**src/rtl/jtsdram_pkg.sv**
```systemverilog
// Shared definitions for the SDRAM test statistics collector.
package jtsdram_pkg;

  localparam int NBANK = 4;

  typedef enum logic [1:0] {
    IDLE = 2'd0,
    PROG = 2'd1,
    RUN  = 2'd2,
    FAIL = 2'd3
  } state_t;

  localparam logic [2:0] A_STATUS = 3'd0;
  localparam logic [2:0] A_ERR0   = 3'd1;
  localparam logic [2:0] A_ERR1   = 3'd2;
  localparam logic [2:0] A_ERR2   = 3'd3;
  localparam logic [2:0] A_ERR3   = 3'd4;
  localparam logic [2:0] A_FRM_LO = 3'd5;
  localparam logic [2:0] A_FRM_HI = 3'd6;
  localparam logic [2:0] A_FIRST  = 3'd7;

  // Index of the lowest set bit; zero when nothing is set.
  function automatic logic [1:0] low_bank(input logic [NBANK-1:0] v);
    logic [1:0] r;
    r = 2'd0;
    for (int i = NBANK - 1; i >= 0; i--) begin
      if (v[i]) r = i[1:0];
    end
    return r;
  endfunction

endpackage

```
**src/rtl/jtsdram_edge.sv**
```systemverilog
// Single-bit edge detector against a registered copy of the input.
module jtsdram_edge #(
  parameter logic FALL    = 1'b0,
  parameter logic RST_VAL = 1'b0
) (
  input  logic clk,
  input  logic rst_n,
  input  logic din,
  output logic pulse
);

  logic q;

  // Previous-cycle copy of the input.
  always_ff @(posedge clk or negedge rst_n) begin
    if (!rst_n) q <= RST_VAL;
    else        q <= din;
  end

  assign pulse = FALL ? (q & ~din) : (din & ~q);

endmodule

```
**src/rtl/jtsdram_stats.sv**
```systemverilog
// Run statistics for the SDRAM checker: per-bank error counters, sticky
// fail flags, frame time, first-failure record, status LED and read port.
module jtsdram_stats
  import jtsdram_pkg::*;
#(
  parameter int SLOW_BLINK = 5,
  parameter int FAST_BLINK = 2
) (
  input  logic             clk,
  input  logic             rst_n,
  input  logic             LVBL,
  input  logic             dwnld_busy,
  input  logic [NBANK-1:0] ba_bad,
  input  logic             clr,
  input  logic [2:0]       rd_addr,
  output logic [7:0]       rd_data,
  output logic [NBANK-1:0] sticky,
  output logic             any_bad,
  output logic             led
);

  state_t           state, state_nxt;
  logic [7:0]       err_cnt [NBANK];
  logic [15:0]      frames;
  logic [7:0]       blink_cnt, blink_nxt;
  logic             first_vld;
  logic [1:0]       first_bank;
  logic [4:0]       first_frame;
  logic [NBANK-1:0] bad_rise, ev;
  logic             frame_tick, counting, wipe, led_nxt;
  logic [7:0]       rd_mux;

  for (genvar n = 0; n < NBANK; n++) begin : g_bad
    jtsdram_edge #(.FALL(1'b0), .RST_VAL(1'b0)) u_bad (
      .clk   (clk),
      .rst_n (rst_n),
      .din   (ba_bad[n]),
      .pulse (bad_rise[n])
    );
  end

  // LVBL idles high, so its history starts high to avoid a false frame.
  jtsdram_edge #(.FALL(1'b1), .RST_VAL(1'b1)) u_lvbl (
    .clk   (clk),
    .rst_n (rst_n),
    .din   (LVBL),
    .pulse (frame_tick)
  );

  assign counting = (state == RUN) || (state == FAIL);
  assign ev       = counting ? bad_rise : '0;
  assign wipe     = clr | dwnld_busy;
  assign any_bad  = |sticky;
  assign blink_nxt = blink_cnt + {7'd0, frame_tick};

  // Next state and the LED value that goes with it.
  always_comb begin
    state_nxt = state;
    if (clr) begin
      state_nxt = IDLE;
    end else if (dwnld_busy) begin
      state_nxt = PROG;
    end else begin
      case (state)
        IDLE:    state_nxt = RUN;
        PROG:    state_nxt = RUN;
        RUN:     state_nxt = (|ev) ? FAIL : RUN;
        default: state_nxt = FAIL;
      endcase
    end
    case (state_nxt)
      PROG:    led_nxt = 1'b1;
      RUN:     led_nxt = blink_nxt[SLOW_BLINK];
      FAIL:    led_nxt = blink_nxt[FAST_BLINK];
      default: led_nxt = 1'b0;
    endcase
  end

  // Sequencer state, LED and free-running blink counter.
  always_ff @(posedge clk or negedge rst_n) begin
    if (!rst_n) begin
      state     <= IDLE;
      led       <= 1'b0;
      blink_cnt <= 8'd0;
    end else begin
      state     <= state_nxt;
      led       <= led_nxt;
      blink_cnt <= blink_nxt;
    end
  end

  // Statistics; clear and programming wipe everything before any update.
  always_ff @(posedge clk or negedge rst_n) begin
    if (!rst_n) begin
      for (int n = 0; n < NBANK; n++) err_cnt[n] <= 8'd0;
      sticky      <= '0;
      frames      <= 16'd0;
      first_vld   <= 1'b0;
      first_bank  <= 2'd0;
      first_frame <= 5'd0;
    end else if (wipe) begin
      for (int n = 0; n < NBANK; n++) err_cnt[n] <= 8'd0;
      sticky      <= '0;
      frames      <= 16'd0;
      first_vld   <= 1'b0;
      first_bank  <= 2'd0;
      first_frame <= 5'd0;
    end else begin
      for (int n = 0; n < NBANK; n++) begin
        if (ev[n]) begin
          sticky[n] <= 1'b1;
          if (err_cnt[n] != 8'hFF) err_cnt[n] <= err_cnt[n] + 8'd1;
        end
      end
      if (counting && frame_tick && (frames != 16'hFFFF)) frames <= frames + 16'd1;
      if ((|ev) && !first_vld) begin
        first_vld   <= 1'b1;
        first_bank  <= low_bank(ev);
        first_frame <= frames[4:0];
      end
    end
  end

  // Read map selection.
  always_comb begin
    rd_mux = 8'd0;
    case (rd_addr)
      A_STATUS: rd_mux = {state, 2'b00, sticky};
      A_ERR0:   rd_mux = err_cnt[0];
      A_ERR1:   rd_mux = err_cnt[1];
      A_ERR2:   rd_mux = err_cnt[2];
      A_ERR3:   rd_mux = err_cnt[3];
      A_FRM_LO: rd_mux = frames[7:0];
      A_FRM_HI: rd_mux = frames[15:8];
      default:  rd_mux = {first_vld, first_bank, first_frame};
    endcase
  end

  // Registered read port, one cycle behind the address.
  always_ff @(posedge clk or negedge rst_n) begin
    if (!rst_n) rd_data <= 8'd0;
    else        rd_data <= rd_mux;
  end

endmodule

```
**config.mk**
```make
export PLATFORM = ihp-sg13g2
export DESIGN_NAME = jtsdram_stats
export DESIGN_NICKNAME = d
export VERILOG_FILES = /design/src/rtl/jtsdram_pkg.sv /design/src/rtl/jtsdram_edge.sv /design/src/rtl/jtsdram_stats.sv
export SDC_FILE = /design/constraint.sdc
export NUM_CORES = 1
export LEC_CHECK = 0
export BUFFER_PORTS_ARGS = -buffer_cell sg13g2_buf_2
export CAP_MARGIN = 10
export CORE_ASPECT_RATIO = 2
export CORE_MARGIN = 20
export CORE_UTILIZATION = 60
export CTS_BUF_LIST = sg13g2_buf_8 sg13g2_buf_16
export CTS_CLUSTER_SIZE = 6
export DETAILED_ROUTE_END_ITERATION = 6
export GPL_ROUTABILITY_DRIVEN = 0
export GPL_TIMING_DRIVEN = 0
export PLACE_DENSITY = 0.82
export SLEW_MARGIN = 20
export SYNTH_ARGS = -nofsm -noshare
export SYNTH_HDL_FRONTEND = slang
export SYNTH_SLANG_ARGS = --single-unit
```
**constraint.sdc**
```tcl
create_clock -name clk -period 1.8 [get_ports clk]
set_input_delay 0.36 -clock clk [delete_from_list [all_inputs] [get_ports clk]]
set_output_delay 0.36 -clock clk [all_outputs]
set_load 0.05 [all_outputs]
```
**ihp-sg13g2_excerpts/config.mk**
```make
# Excerpt of ihp-sg13g2/config.mk
# A value set with ?= is a default, which the design's own settings replace.
export DONT_USE_CELLS += \
sg13g2_lgcp_1 \
sg13g2_sighold \
sg13g2_slgcp_1 \
sg13g2_dfrbp_2
export MIN_ROUTING_LAYER    ?= Metal2
export MAX_ROUTING_LAYER    ?= Metal5
```
**ihp-sg13g2_excerpts/tech.lef**
```lef
# Excerpt of ihp-sg13g2/lef/sg13g2_tech.lef
LAYER Metal2
  TYPE ROUTING ;
  DIRECTION VERTICAL ;
  PITCH 0.48 ;
  WIDTH 0.20 ;
END Metal2
LAYER Metal3
  TYPE ROUTING ;
  DIRECTION HORIZONTAL ;
  PITCH 0.42 ;
  WIDTH 0.20 ;
END Metal3
LAYER Metal4
  TYPE ROUTING ;
  DIRECTION VERTICAL ;
  PITCH 0.48 ;
  WIDTH 0.20 ;
END Metal4
LAYER Metal5
  TYPE ROUTING ;
  DIRECTION HORIZONTAL ;
  PITCH 0.42 ;
  WIDTH 0.20 ;
END Metal5
# Excerpt of ihp-sg13g2/lef/sg13g2_stdcell.lef
SITE CoreSite
  CLASS CORE ;
  SIZE 0.48 BY 3.78 ;
END CoreSite
```
**ihp-sg13g2_excerpts/setRC.tcl**
```tcl
# Excerpt of ihp-sg13g2/setRC.tcl
# Resistance in kohm and capacitance in pF, per um of wire. Final timing uses extracted values instead.
set_layer_rc -layer Metal2 -resistance 2.53519E-03 -capacitance 1.69121E-04
set_layer_rc -layer Metal3 -resistance 1.54329E-03 -capacitance 1.82832E-04
set_layer_rc -layer Metal4 -resistance 6.31424E-04 -capacitance 1.66454E-04
set_layer_rc -layer Metal5 -resistance 6.84051E-04 -capacitance 8.57431E-05
set_wire_rc -signal -resistance 2.07259E-03 -capacitance 1.73072E-04
set_wire_rc -clock -resistance 2.48603E-03 -capacitance 1.44812E-04
```
**ihp-sg13g2_excerpts/cells.lib**
```liberty
/* Parts of the Liberty data used for synthesis and timing (excerpt, values as in the source).
   Cells: for some kinds of gate, the type with the most instances after synthesis of the first run.
   Some cells of the worst setup path after synthesis of the first run are included. Some of that
   path's arcs have their delay table, in full. Everything else is left out. */
/* ihp-sg13g2/lib/sg13g2_stdcell_typ_1p20V_25C.lib */
library (sg13g2_stdcell_typ_1p20V_25C) {
  delay_model : table_lookup;
  capacitive_load_unit (1,pf);
  leakage_power_unit : "1pW";
  time_unit : "1ns";
  voltage_unit : "1V";
  nom_temperature : 25;
  nom_voltage : 1.2;
  operating_conditions (sg13g2_stdcell_typ_1p20V_25C) {
    process : 1;
    temperature : 25;
    voltage : 1.2;
  }
  lu_table_template (TIMING_DELAY_7x7ds1) {
    variable_1 : input_net_transition;
    variable_2 : total_output_net_capacitance;
  }
  cell (sg13g2_a21oi_1) {
    area : 9.072;
    cell_leakage_power : 114.477;
    pin (Y) {
      direction : "output";
      function : "!((A1*A2)+B1)";
    }
    pin (A1) {
      direction : "input";
      capacitance : 0.00301392;
      rise_capacitance : 0.00298592;
      fall_capacitance : 0.00304192;
    }
    pin (A2) {
      direction : "input";
      capacitance : 0.00304949;
      rise_capacitance : 0.00309582;
      fall_capacitance : 0.00300316;
    }
    pin (B1) {
      direction : "input";
      capacitance : 0.00287829;
      rise_capacitance : 0.0029488;
      fall_capacitance : 0.00280779;
    }
  }
  cell (sg13g2_and3_1) {
    area : 12.7008;
    pin (X) {
      direction : "output";
      function : "(A*B*C)";
      timing () {
        related_pin : "B";
        timing_sense : positive_unate;
        timing_type : combinational;
        cell_rise (TIMING_DELAY_7x7ds1) {
          index_1 ("0.0186, 0.0966, 0.174, 0.3294, 0.6408, 1.263, 2.5074");
          index_2 ("0.001, 0.0234, 0.039, 0.0648, 0.108, 0.18, 0.3");
          values ( \
            "0.0991048, 0.174572, 0.218677, 0.290269, 0.409874, 0.608918, 0.940411", \
            "0.129781, 0.205969, 0.250111, 0.321909, 0.441341, 0.640349, 0.971786", \
            "0.152556, 0.230409, 0.27465, 0.346648, 0.466386, 0.665333, 0.997062", \
            "0.186527, 0.267492, 0.311633, 0.383739, 0.503387, 0.701837, 1.03332", \
            "0.234867, 0.322889, 0.367178, 0.438386, 0.558913, 0.758174, 1.09012", \
            "0.300565, 0.402416, 0.448567, 0.520572, 0.640538, 0.838875, 1.17102", \
            "0.391261, 0.51569, 0.567002, 0.641074, 0.761564, 0.960369, 1.2917" \
          );
        }
      }
    }
    pin (A) {
      direction : "input";
      capacitance : 0.00253572;
      rise_capacitance : 0.0025286;
      fall_capacitance : 0.00254283;
    }
    pin (B) {
      direction : "input";
      capacitance : 0.00251441;
      rise_capacitance : 0.00255653;
      fall_capacitance : 0.00247229;
    }
    pin (C) {
      direction : "input";
      capacitance : 0.00252248;
      rise_capacitance : 0.00257661;
      fall_capacitance : 0.00246835;
    }
  }
  cell (sg13g2_buf_4) {
    area : 14.5152;
    pin (X) {
      direction : "output";
      function : "A";
      timing () {
        related_pin : "A";
        timing_sense : positive_unate;
        timing_type : combinational;
        cell_fall (TIMING_DELAY_7x7ds1) {
          index_1 ("0.0186, 0.0966, 0.174, 0.3294, 0.6408, 1.263, 2.5074");
          index_2 ("0.001, 0.0936, 0.156, 0.2592, 0.432, 0.72, 1.2");
          values ( \
            "0.0624446, 0.126646, 0.162059, 0.219971, 0.3164, 0.47678, 0.744084", \
            "0.0998451, 0.165055, 0.200625, 0.258456, 0.354944, 0.515315, 0.782426", \
            "0.124525, 0.191821, 0.227359, 0.285247, 0.381483, 0.541902, 0.809068", \
            "0.159644, 0.231784, 0.267445, 0.325087, 0.421314, 0.581694, 0.848629", \
            "0.206049, 0.287523, 0.324136, 0.381138, 0.476863, 0.636349, 0.903047", \
            "0.260422, 0.356317, 0.393672, 0.451581, 0.546171, 0.704788, 0.970741", \
            "0.316414, 0.433542, 0.476436, 0.536923, 0.632485, 0.792146, 1.05667" \
          );
        }
      }
    }
    pin (A) {
      direction : "input";
      capacitance : 0.00370215;
      rise_capacitance : 0.0038592;
      fall_capacitance : 0.00354511;
    }
  }
  cell (sg13g2_dfrbpq_1) {
    area : 48.9888;
    cell_leakage_power : 510.516;
    pin (Q) {
      direction : "output";
      function : "IQ";
    }
    pin (CLK) {
      direction : "input";
      capacitance : 0.00276968;
      rise_capacitance : 0.00296935;
      fall_capacitance : 0.00253673;
    }
    pin (D) {
      direction : "input";
      capacitance : 0.00141962;
      rise_capacitance : 0.00140953;
      fall_capacitance : 0.00142972;
    }
    pin (RESET_B) {
      direction : "input";
      capacitance : 0.00508666;
      rise_capacitance : 0.00509659;
      fall_capacitance : 0.00507838;
    }
    ff (IQ,IQN) {
      clear : "RESET_B'";
      clocked_on : "CLK";
      next_state : "D";
    }
  }
  cell (sg13g2_nor2_1) {
    area : 7.2576;
    cell_leakage_power : 82.9235;
    pin (Y) {
      direction : "output";
      function : "!(A+B)";
    }
    pin (A) {
      direction : "input";
      capacitance : 0.00304068;
      rise_capacitance : 0.00301218;
      fall_capacitance : 0.00306918;
    }
    pin (B) {
      direction : "input";
      capacitance : 0.00291906;
      rise_capacitance : 0.00299277;
      fall_capacitance : 0.00284534;
    }
  }
  cell (sg13g2_nor3_2) {
    area : 16.3296;
    pin (Y) {
      direction : "output";
      function : "!(A+B+C)";
      timing () {
        related_pin : "C";
        timing_sense : negative_unate;
        timing_type : combinational;
        cell_fall (TIMING_DELAY_7x7ds1) {
          index_1 ("0.0186, 0.0966, 0.174, 0.3294, 0.6408, 1.263, 2.5074");
          index_2 ("0.001, 0.0468, 0.078, 0.1296, 0.216, 0.36, 0.6");
          values ( \
            "0.0219158, 0.0750388, 0.109612, 0.166759, 0.262387, 0.421814, 0.687382", \
            "0.0433905, 0.121461, 0.158881, 0.217158, 0.312757, 0.472176, 0.737876", \
            "0.0543906, 0.156197, 0.200116, 0.263631, 0.361862, 0.52141, 0.786924", \
            "0.0677191, 0.208145, 0.264289, 0.341338, 0.451942, 0.617763, 0.884254", \
            "0.0840272, 0.283749, 0.360884, 0.462441, 0.600295, 0.792951, 1.07718", \
            "0.100625, 0.386853, 0.497984, 0.638178, 0.825801, 1.07197, 1.41163", \
            "0.110892, 0.514108, 0.677646, 0.884244, 1.14497, 1.48558, 1.93061" \
          );
        }
      }
    }
    pin (A) {
      direction : "input";
      capacitance : 0.00575969;
      rise_capacitance : 0.00569391;
      fall_capacitance : 0.00582547;
    }
    pin (B) {
      direction : "input";
      capacitance : 0.0057518;
      rise_capacitance : 0.00575015;
      fall_capacitance : 0.00575344;
    }
    pin (C) {
      direction : "input";
      capacitance : 0.00557185;
      rise_capacitance : 0.00574315;
      fall_capacitance : 0.00540054;
    }
  }
}
```
# ---- The excerpt's cells in the synthesized netlist of the first run
# lib_cell count total_area_um2
set synth_cell_usage {}
lappend synth_cell_usage {dfrbpq_1 82 4017.1}
lappend synth_cell_usage {nor2_1 57 413.7}
lappend synth_cell_usage {a21oi_1 27 244.9}
lappend synth_cell_usage {and3_1 5 63.5}
lappend synth_cell_usage {buf_4 2 29.0}
lappend synth_cell_usage {nor3_2 1 16.3}
lappend synth_cell_usage {{other types (25)} 251 2819.3}
lappend synth_cell_usage {{all cells} 425 7603.9}

# ---- Slew, load and delay along the worst setup path after synthesis of the first run
# Ideal clock, no wire load.
dict set report synth_path_start {
  path_kind {input-to-reg}
  input_arrival_ns 0.3600
}
# lib_cell arc edge_in_out in_slew_ns load_pF arc_delay_ns t_out_ns
set synth_path_arcs {}
lappend synth_path_arcs {or2_1 {A -> X} {fall -> fall} 0.0000 0.0036 0.0930 0.4530}
lappend synth_path_arcs {buf_4 {A -> X} {fall -> fall} 0.0296 0.0198 0.0808 0.5338}
lappend synth_path_arcs {nor4_2 {B -> Y} {fall -> rise} 0.0304 0.0290 0.2785 0.8123}
lappend synth_path_arcs {and3_1 {B -> X} {rise -> rise} 0.3036 0.0087 0.2086 1.0209}
lappend synth_path_arcs {buf_8 {A -> X} {rise -> rise} 0.0595 0.0154 0.0814 1.1022}
lappend synth_path_arcs {and4_1 {D -> X} {rise -> rise} 0.0232 0.0057 0.1589 1.2611}
lappend synth_path_arcs {nor3_2 {C -> Y} {rise -> fall} 0.0498 0.0014 0.0311 1.2922}
dict set report synth_path_end {
  t_arrival_ns 1.2922
  required_time_ns 1.6753
  setup_slack_ns 0.3830
}

==> results.json, run 1 <==
{
  "outcome": "finished with violations",
  "violations": "max-fanout violations",
  "p_leak_nw": 272,
  "grt_pass1_wl_mm": 23.2,
  "fin_ws_ns": 0.310,
  "cp.required_ns": 1.98,
  "ys_warn_count": 1,
  "antenna_found_initial": 0,
  "postCtsSetupBuffers": 0,
  "internal_power_w": 0.00403,
  "grt_use_metal3_pct": 10.9,
  "io_pins": 26,
  "synthFlopType": "dfrbpq_1",
  "crit_buf_inv": 4,
  "ir_drop_mv": 3.92,
  "ant_nets": 0,
  "dr_wl_metal4_mm": 1.78,
  "area_growth_syn_to_layout_pct": 16.7,
  "finalCriticalPeriod_ns": 1.49,
  "yosys-top-cells-area": "dfrbpq_1 (53%), nor2_1 (5.4%), mux4_1 (4.5%)",
  "vias": 3471,
  "fin_tns_setup_ns": 0,
  "io_buffers": 24,
  "power_switching_w": 0.000755,
  "track_usage_pct": 9.11,
  "row_count": 41,
  "cts-root-buf": "buf_8",
  "synth_cell_type_count": 31,
  "finalCritPeriodShare_pct": 82.8,
  "tightest_slew_ns": 0.354,
  "insertedDiodeCount": 0,
  "slowest_stage": "nor3_1",
  "syn_area_um2": 7600,
  "timing.slew.headroom_pct": 85.9,
  "dpl.hpwl_mm": 11.3,
  "fp.dieH_um": 199,
  "fin_cells": 511,
  "core-area_um2": 12300,
  "cts_buffer_depth": 2,
  "cpPeakStageDelay_ns": 0.22,
  "wl_per_cell_um": 28.7,
  "use_metal4_pct": 2.07,
  "drive_gt1_share_pct": 9.39,
  "insertion_delay_ns": 0.29,
  "criticalPathCategory": "reg -> reg",
  "drc": 0,
  "nets": 511,
  "start_util_pct": 62.0,
  "synth_top_area_share_pct": 52.8,
  "yosys.cell_count.top_type": "dfrbpq_1",
  "post_cts_resized": 0,
  "crit_top_cell": "buf_1",
  "power.share.clock_pct": 40.5,
  "path_cells": "buf_2 -> buf_1 -> nand3b_1 -> buf_1 -> buf_1 -> nor3_1 -> nand3b_1 -> o21ai_1 -> nor2_1",
  "synth_fp_nets": 437,
  "critPathCaptureType": "register",
  "clock_sinks": 82,
  "cts_tree": "built",
  "grt_max_degree": 17,
  "cts-buffers-inserted": 17,
  "synthCells": 425,
  "cap_violations": 0,
  "drv_fanout": 1,
  "drt_iter0_markers": 258,
  "slew_viol_final": 0,
  "avgSynthCellArea_um2": 17.9,
  "power_switching_share_pct": 15.8,
  "die_x_um": 120,
  "yosysTopAreaCell": "dfrbpq_1",
  "rsz0062_at_grt": "no",
  "drt_first_pass_iters": 4,
  "hold_violations": 0,
  "critPathMaxFanout": 8,
  "metal3_length_mm": 5.09,
  "grt_pass1_vias": 3386,
  "cts_max_level": 4,
  "holdCritPathClass": "in -> reg",
  "place_inst": 480,
  "drt_wl_total_mm": 14.7,
  "ys_ff_latch": 82,
  "power_density_nw_per_um2": 539,
  "well_tap_count": 0,
  "cp.arrival_ns": 1.67,
  "busiest_layer": "Metal2",
  "max_freq_ghz": 0.671,
  "finalSetupViolCount": 0,
  "p_seq_share_pct": 54.7,
  "grt_overflow_total": 0,
  "holdBufCountCts": 0,
  "pwr-share-comb_pct": 4.9,
  "clkTransAtPathRegs_ns": 0.03,
  "grtUsagemetal2_pct": 25.6,
  "skew_ns": 0.00536,
  "path_delay_family": "buffers and inverters",
  "post-place-ws_ns": 0.141,
  "synth_common_cells": "dfrbpq_1 (82), nor2_1 (57), a21oi_1 (27)",
  "start_kind": "register",
  "vias_per_cell": 6.79,
  "fp.dieArea_um2": 23800,
  "metal2Wirelength_mm": 7.78,
  "yosysSeqAreaShare_pct": 52.8
}
==> kinds of logic after synthesis <==
group	count (synthesis)	synth area share, %
AO/OA/AOI/OAI	59	7.61
XOR/XNOR	31	5.92
buffers and inverters	45	4.27
flip-flops	82	52.8
multiplexers	22	7.61
AND/OR/NAND/NOR	186	21.8
==> per-layer routing <==
metal   vias up  part of all wire (%)
Metal1     1705                     -
Metal2     1595                    53
Metal3      171                    35
Metal4        0                    12
Metal5        -                     0
==> power groups by stage <==
stage                     sequential (W)  clock (W)  combinational [W]
final                            0.00262    0.00194           0.000233
after CTS                        0.00262    0.00196           0.000234
after global placement           0.00264          0           0.000211
after detailed placement         0.00264          0           0.000232
after global routing             0.00262    0.00203           0.000255
after floorplan                  0.00265          0           0.000130
==> area by class of cell <==
type                    instances  area, um2
flip-flops and latches         82       4020
repair buffers                 55        443
multi-input cells             298       3260
fillers                       521       3400
plain buffers                  26        221
inverters                      19        103
clock buffers                  17        749
clock inverters                14       76.2
==> final timing paths <==
path / start / slack (ns) / cells after the start / to
max: state[1] / 0.31 / 9 / err_cnt[14]
min: ba_bad[1] / 0.17 / 1 / g_bad[1].u_bad.q
max reg2reg: state[1] / 0.31 / 9 / err_cnt[14]
min reg2reg: blink_cnt[4] / 0.28 / 1 / blink_cnt[4]
max in group asynchronous: rst_n / 0.65 / 5 / frames[13]
min in group asynchronous: rst_n / 0.56 / 3 / rd_data[3]
==> cell usage in the layout (no fill, tap or decap) <==
cell and count:
buf_4 2, nor2_1 57, buf_2 25, xnor2_1 19
buf_8 2, and2_1 15, or2_1 5, a22oi_1 7
or3_2 1, nor3_1 22, and3_1 5, nor4_1 5
mux4_1 9, and4_1 5, nand2b_1 6, inv_1 33
mux2_1 13, a21o_1 1, nor3_2 1, buf_1 53
nand4_1 6, o21ai_1 19, buf_16 16, nand3_1 18
a221oi_1 5, a21oi_1 27, nor4_2 1, nand3b_1 6
nand2_1 23, nor2b_1 10, xor2_1 12, dfrbpq_1 82
==> registers in the layout, indices dropped and copies added, names as in the netlist <==
name / cells
sticky: 4
u_lvbl.q: 1
err_cnt: 32
first_vld: 1
state: 2
frames: 16
g_bad.u_bad.q: 4
rd_data: 8
first_frame: 5
led: 1
blink_cnt: 6
first_bank: 2
==> through the flow <==
stage	utilization, %	hold slack, ns	area [um2]	power (W)
final	72.3	0.168	8870	0.00479
after global routing	72.3	0.154	8870	0.00491
after CTS	72.3	0.151	8870	0.00481
after detailed placement	65.6	0.274	8050	0.00287
after global placement	63.7	0.271	7820	0.00285
after floorplan	-	0.260	7600	0.00278
(Power assumes the default switching activity.)
==> inputs of run 2 (changes only) <==
CORE_UTILIZATION = 54   (was 60)
PLACE_DENSITY = 0.78   (was 0.82)
clock period = 1.2 ns   (was 1.8 ns; I/O delays follow)
==> run 2 against run 1 <==
The flow still finishes with violations (max-fanout violations). Via count up 5.0%. Global-route usage down 0.73 points. Cell count up 3.3%. Non-clock buffer count up 17. Design area up 3.4%. Utilization down 4.7 points. Clock power up 51%. Highest routed layer unchanged.
==> results.json, run 2 (synthesis results as in run 1) <==
{
  "place_inst": 480,
  "area_growth_syn_to_layout_pct": 20.7,
  "tightest_slew_ns": 0.284,
  "timing.slew.headroom_pct": 88.7,
  "die_x_um": 124,
  "outcome": "finished with violations",
  "post-place-ws_ns": -0.363,
  "track_usage_pct": 8.38,
  "start_kind": "register",
  "io_buffers": 24,
  "finalSetupViolCount": 0,
  "rr_worst_depth": 7,
  "ant_nets": 0,
  "cp.arrival_ns": 1.34,
  "dpl.hpwl_mm": 11.8,
  "holdCritPathClass": "in -> reg",
  "grt_pass1_wl_mm": 23.2,
  "critPathCaptureType": "register",
  "cts-buffers-inserted": 17,
  "cp.required_ns": 1.38,
  "fin_ws_ns": 0.0353,
  "fill_cells": 622,
  "power.total_w": 0.00722,
  "slew_viol_final": 0,
  "nets": 528,
  "critPathMaxFanout": 5,
  "well_tap_count": 0,
  "antenna_found_initial": 0,
  "core-area_um2": 13600,
  "drt_wl_total_mm": 15.4,
  "vias_per_cell": 6.90,
  "grt_overflow_total": 0,
  "clkTransAtPathRegs_ns": 0.03,
  "cts_buffer_depth": 2,
  "cap_violations": 0,
  "final_cell_mix": "dfrbpq_1 (72), buf_1 (57), nor2_1 (56)",
  "cts_tree": "built",
  "hold-path-endpoint": "g_bad[0].u_bad.q",
  "rr_endpoint": "frames[14]",
  "fin_cells": 528,
  "p_leak_nw": 336,
  "path_cells": "and4_1 -> buf_1 -> and2_1 -> and3_1 -> buf_8 -> and4_1 -> nor3_2",
  "largest_register": "err_cnt",
  "rrSetupSlack_ns": 0.04,
  "start_util_pct": 56.0,
  "fp.dieH_um": 208,
  "utilization_pct": 67.6,
  "hold_slack_ns": 0.0450,
  "cts_max_level": 4,
  "min_path_cells": 1,
  "hold_violations": 0,
  "crit_top_cell": "and4_1",
  "fp.dieArea_um2": 25800,
  "row_count": 43,
  "io_pins": 26,
  "vias": 3645,
  "drt_iter0_markers": 357,
  "grt_pass1_vias": 3321,
  "finalCriticalPeriod_ns": 1.16,
  "violations": "max-fanout violations",
  "largest_register_ffs": 32,
  "max_freq_ghz": 0.859,
  "insertedDiodeCount": 0,
  "power_density_nw_per_um2": 786,
  "final_common_cell": "dfrbpq_1",
  "finalCritPeriodShare_pct": 97.1,
  "holdCritStartpoint": "ba_bad[0]",
  "cts-root-buf": "buf_8",
  "wl_per_cell_um": 29.2,
  "drc": 0,
  "clock_sinks": 82,
  "drive_gt1_share_pct": 15.9,
  "r2r-start": "frames[11]",
  "ir_drop_mv": 7.76,
  "cpPeakStageDelay_ns": 0.23,
  "criticalPathCategory": "reg -> reg",
  "drt_first_pass_iters": 5,
  "reg.largest.list": "err_cnt (32), frames (16), rd_data (8)",
  "grt_max_degree": 17,
  "skew_ns": 0.00796,
  "drv_fanout": 1,
  "insertion_delay_ns": 0.30,
  "slowest_stage": "dfrbpq_1"
}
[run 2: cell count changes in the layout (fill, tap and decap cells not counted), moves of 2 or more]
cell,before,now
buf_1,53,57
buf_2,25,34
buf_4,2,4
buf_8,2,4
dfrbpq_1,82,72
dfrbpq_2,0,10
nor3_1,22,16
nor3_2,1,7
nor4_1,5,1
nor4_2,1,5
[run 2: worst max path at each step]
stage | from | end
after global routing | frames[11] | frames[1]
after CTS | frames[9] | frames[1]
after global placement | rst_n | frames[9]
after floorplan | LVBL | frames[14]
after detailed placement | dwnld_busy | frames[12]
final | frames[11] | frames[14]
[run 2: through the flow]
step	instance area, um2	setup TNS [ns]
after floorplan	7600	-0.0397
after global placement	7820	-24.80
after detailed placement	8050	-9.55
after CTS	9020	0
after global routing	9180	-0.0516
final	9180	0
[run 2: critical path: cells and delay by family, from the launching register on]
family,cells,cell delay (ns)
and+or+nand+nor,5,0.65
DFF,1,0.23
buffers and inverters,2,0.16
[run 2: final cells by class]
type	instances	area [um2]	area share, %
multi-input combinational	298	3360	36.6
timing repair buffer	75	630	6.86
buffer	23	221	2.41
sequential	82	4040	44.0
clock inverter	14	76.2	0.831
inverter	19	103	1.13
clock buffer	17	749	8.17
[run 2: timing repair]
action | in CTS | in global routing
pin swaps | 6 | 10
hold buffers | 0 | 0
resized for setup | 26 | 14
endpoints found under the setup margin | 44 | 40
setup buffers | 5 | 15
[run 2: power by group]
part           switching [W]  total [W]  internal, W
logic               0.000203   0.000363     0.000160
clock network       0.000900    0.00293      0.00203
registers          0.0000569    0.00393      0.00387
total                0.00116    0.00722      0.00606
[run 2: per-layer routing]
metal | wire [um] | global-route usage [%] | vias to the layer above
Metal1 | - | - | 1743
Metal3 | 5290 | 10.0 | 223
Metal2 | 8430 | 24.6 | 1679
Metal5 | 0 | 0 | -
Metal4 | 1710 | 1.25 | 0
==> inputs of run 3 (changes only) <==
PLACE_DENSITY = 0.77   (was 0.78)
SYNTH_HIERARCHICAL = 1   (was default)
==> run 3 against run 2 <==
The run still ends with max-fanout violations unresolved. Design area up 3.5%. Sequential power about the same. Power about the same. Die area up 2.7%. Critical endpoint is now frames[3]. Utilization down 0.36 points. Clock power about the same. Routed wire length up 11%. Cell count up 7.0%. Area after synthesis up 3.7%. Non-clock buffer count up 22. Worst hold slack worse by 0.0099 ns.
==> results.json, run 3 <==
{
  "outcome": "finished with violations",
  "violations": "max-fanout violations",
  "row_count": 44,
  "final_area_um2": 9500,
  "min_path_cells": 1,
  "dpl.hpwl_mm": 12.7,
  "well_tap_count": 0,
  "start_kind": "register",
  "track_usage_pct": 9.02,
  "cts_tree": "built",
  "yosys.cell_count.top_type": "dfrbpq_1",
  "clkTransAtPathRegs_ns": 0.03,
  "hold-path-endpoint": "g_bad[2].u_bad/q",
  "antenna_found_initial": 0,
  "cp.arrival_ns": 1.33,
  "timing.slew.headroom_pct": 86.5,
  "holdCritStartpoint": "ba_bad[2]",
  "cts_max_level": 4,
  "power.total_w": 0.00722,
  "rrSetupSlack_ns": 0.04,
  "largest_register_ffs": 32,
  "hold_violations": 0,
  "drt_first_pass_iters": 5,
  "clock_sinks": 82,
  "rr_worst_depth": 8,
  "metal2Wirelength_mm": 9.31,
  "finalCriticalPeriod_ns": 1.16,
  "ys_ff_latch": 82,
  "rr_endpoint": "frames[3]",
  "final_cell_mix": "dfrbpq_1 (76), buf_1 (74), a21oi_1 (40)",
  "drt_wl_total_mm": 17.1,
  "grt_overflow_total": 0,
  "critPathCaptureType": "register",
  "grt_max_degree": 17,
  "synth_cell_type_count": 39,
  "final_common_cell": "dfrbpq_1",
  "place_inst": 498,
  "largest_register": "err_cnt",
  "cp.required_ns": 1.37,
  "wl_per_cell_um": 30.3,
  "vias": 3988,
  "synthFlopType": "dfrbpq_1",
  "cap_violations": 0,
  "synth_common_cells": "dfrbpq_1 (82), a21oi_1 (41), nor2_1 (38)",
  "r2r-start": "frames[7]",
  "yosys-top-cells-area": "dfrbpq_1 (51%), mux4_1 (4.8%), a21oi_1 (4.7%)",
  "finalSetupViolCount": 0,
  "fp.dieH_um": 211,
  "power_density_nw_per_um2": 760,
  "metal3_length_mm": 5.68,
  "ant_nets": 0,
  "reg.largest.list": "err_cnt (32), frames (16), rd_data (8)",
  "synth_fp_nets": 456,
  "p_leak_nw": 352,
  "avgSynthCellArea_um2": 17.8,
  "synth_top_area_share_pct": 51.0,
  "synthCells": 444,
  "insertedDiodeCount": 0,
  "start_util_pct": 55.8,
  "syn_area_um2": 7880,
  "finalCritPeriodShare_pct": 96.8,
  "tightest_slew_ns": 0.339,
  "area_growth_syn_to_layout_pct": 20.5,
  "criticalPathCategory": "reg -> reg",
  "io_pins": 26,
  "drc": 0,
  "fp.dieArea_um2": 26400,
  "max_freq_ghz": 0.861,
  "cts-root-buf": "buf_8",
  "holdCritPathClass": "in -> reg",
  "ir_drop_mv": 15.5,
  "drt_iter0_markers": 338,
  "nets": 565,
  "cts-buffers-inserted": 17,
  "slew_viol_final": 0,
  "core-area_um2": 14100,
  "io_buffers": 22,
  "ys_warn_count": 8,
  "yosysSeqAreaShare_pct": 51.0,
  "postPlaceCellArea_um2": 8310,
  "die_x_um": 125,
  "skew_ns": 0.00528,
  "yosysTopAreaCell": "dfrbpq_1",
  "grt_pass1_wl_mm": 25.9,
  "drive_gt1_share_pct": 16.3,
  "grt_pass1_vias": 3713,
  "critPathMaxFanout": 5,
  "insertion_delay_ns": 0.30,
  "vias_per_cell": 7.06,
  "dr_wl_metal4_mm": 2.05,
  "fin_cells": 565,
  "fin_tns_setup_ns": 0,
  "cts_buffer_depth": 2,
  "drv_fanout": 1
}
run 3: cell types whose count changed after synthesis, sizes merged, moves of 5 or more:
cell,change
a21oi,+16
a221oi,+5
and4,+7
nand2b,+8
nand4,+7
nor2,-18
nor3,-6
o21ai,+15
xnor2,-16
xor2,-9
run 3: logic make-up (layout without fill, tap and decap cells):
logic type	Yosys count	after routing	share of synthesized area (%)
flops	82	82	51.0
compound gates	93	93	11.7
xor+xnor	6	6	1.10
mux	22	22	7.60
simple gates	189	189	23.2
buf+inv	52	173	5.48
run 3: critical path, stage by stage (launching register included):
cell and delay (ns):
dfrbpq_2 0.21, nand4_1 0.11, buf_2 0.12, nor4_2 0.15, buf_2 0.13, buf_8 0.08, buf_2 0.08, a21oi_2 0.07
nor3_2 0.08
run 3: where the power goes:
part / total, W / internal, W / switching (W)
clock: 0.00292 / 0.00203 / 0.000896
sequential: 0.00392 / 0.00386 / 0.0000610
combinational: 0.000374 / 0.000167 / 0.000208
run 3: what timing repair did:
action	CTS	global route
setup buffers	13	29
hold buffers	0	0
gates resized for setup	17	16
pin swaps	8	11
cloned	0	0
endpoints found under the setup margin	44	30
run 3: metrics by stage:
| step | hold WS, ns | utilization, % | setup WS, ns |
|---|---|---|---|
| 2_1_floorplan | 0.260 | - | 0.0565 |
| 3_3_place_gp | 0.272 | 57.2 | -0.298 |
| 3_5_place_dp | 0.277 | 58.8 | -0.430 |
| 4_1_cts | 0.0166 | 65.5 | 0.00277 |
| 5_1_grt | 0.0151 | 67.2 | -0.0317 |
| 6_report | 0.0351 | 67.2 | 0.0388 |
run 3: how the worst max path moves through the flow:
| stage | from | cells past startpoint | to | slack, ns |
|---|---|---|---|---|
| 2_1_floorplan | LVBL | 6 | frames[12] | 0.06 |
| 6_report | frames[7] | 8 | frames[3] | 0.04 |
| 3_3_place_gp | rst_n | 1 | g_bad[3].u_bad/q | -0.30 |
| 4_1_cts | rd_addr[0] | 6 | rd_data[6] | 0.003 |
| 3_5_place_dp | clr | 8 | frames[10] | -0.43 |
| 5_1_grt | frames[5] | 8 | frames[5] | -0.03 |
run 3: layout make-up:
cell class              instances  area [um2]
multi-input cells             310        3450
clock inverters                14        76.2
repair buffers                 96         844
plain buffers                  24         223
inverters                      22         125
fillers                       671        4630
flip-flops and latches         82        4030
clock buffers                  17         749
run 3: layer usage:
metal	global-route usage [%]	vias up	share of wire, %
Metal1	-	1904	-
Metal2	25.6	1832	54
Metal3	10.6	240	33
Metal4	2.00	12	12
Metal5	0	-	0.38
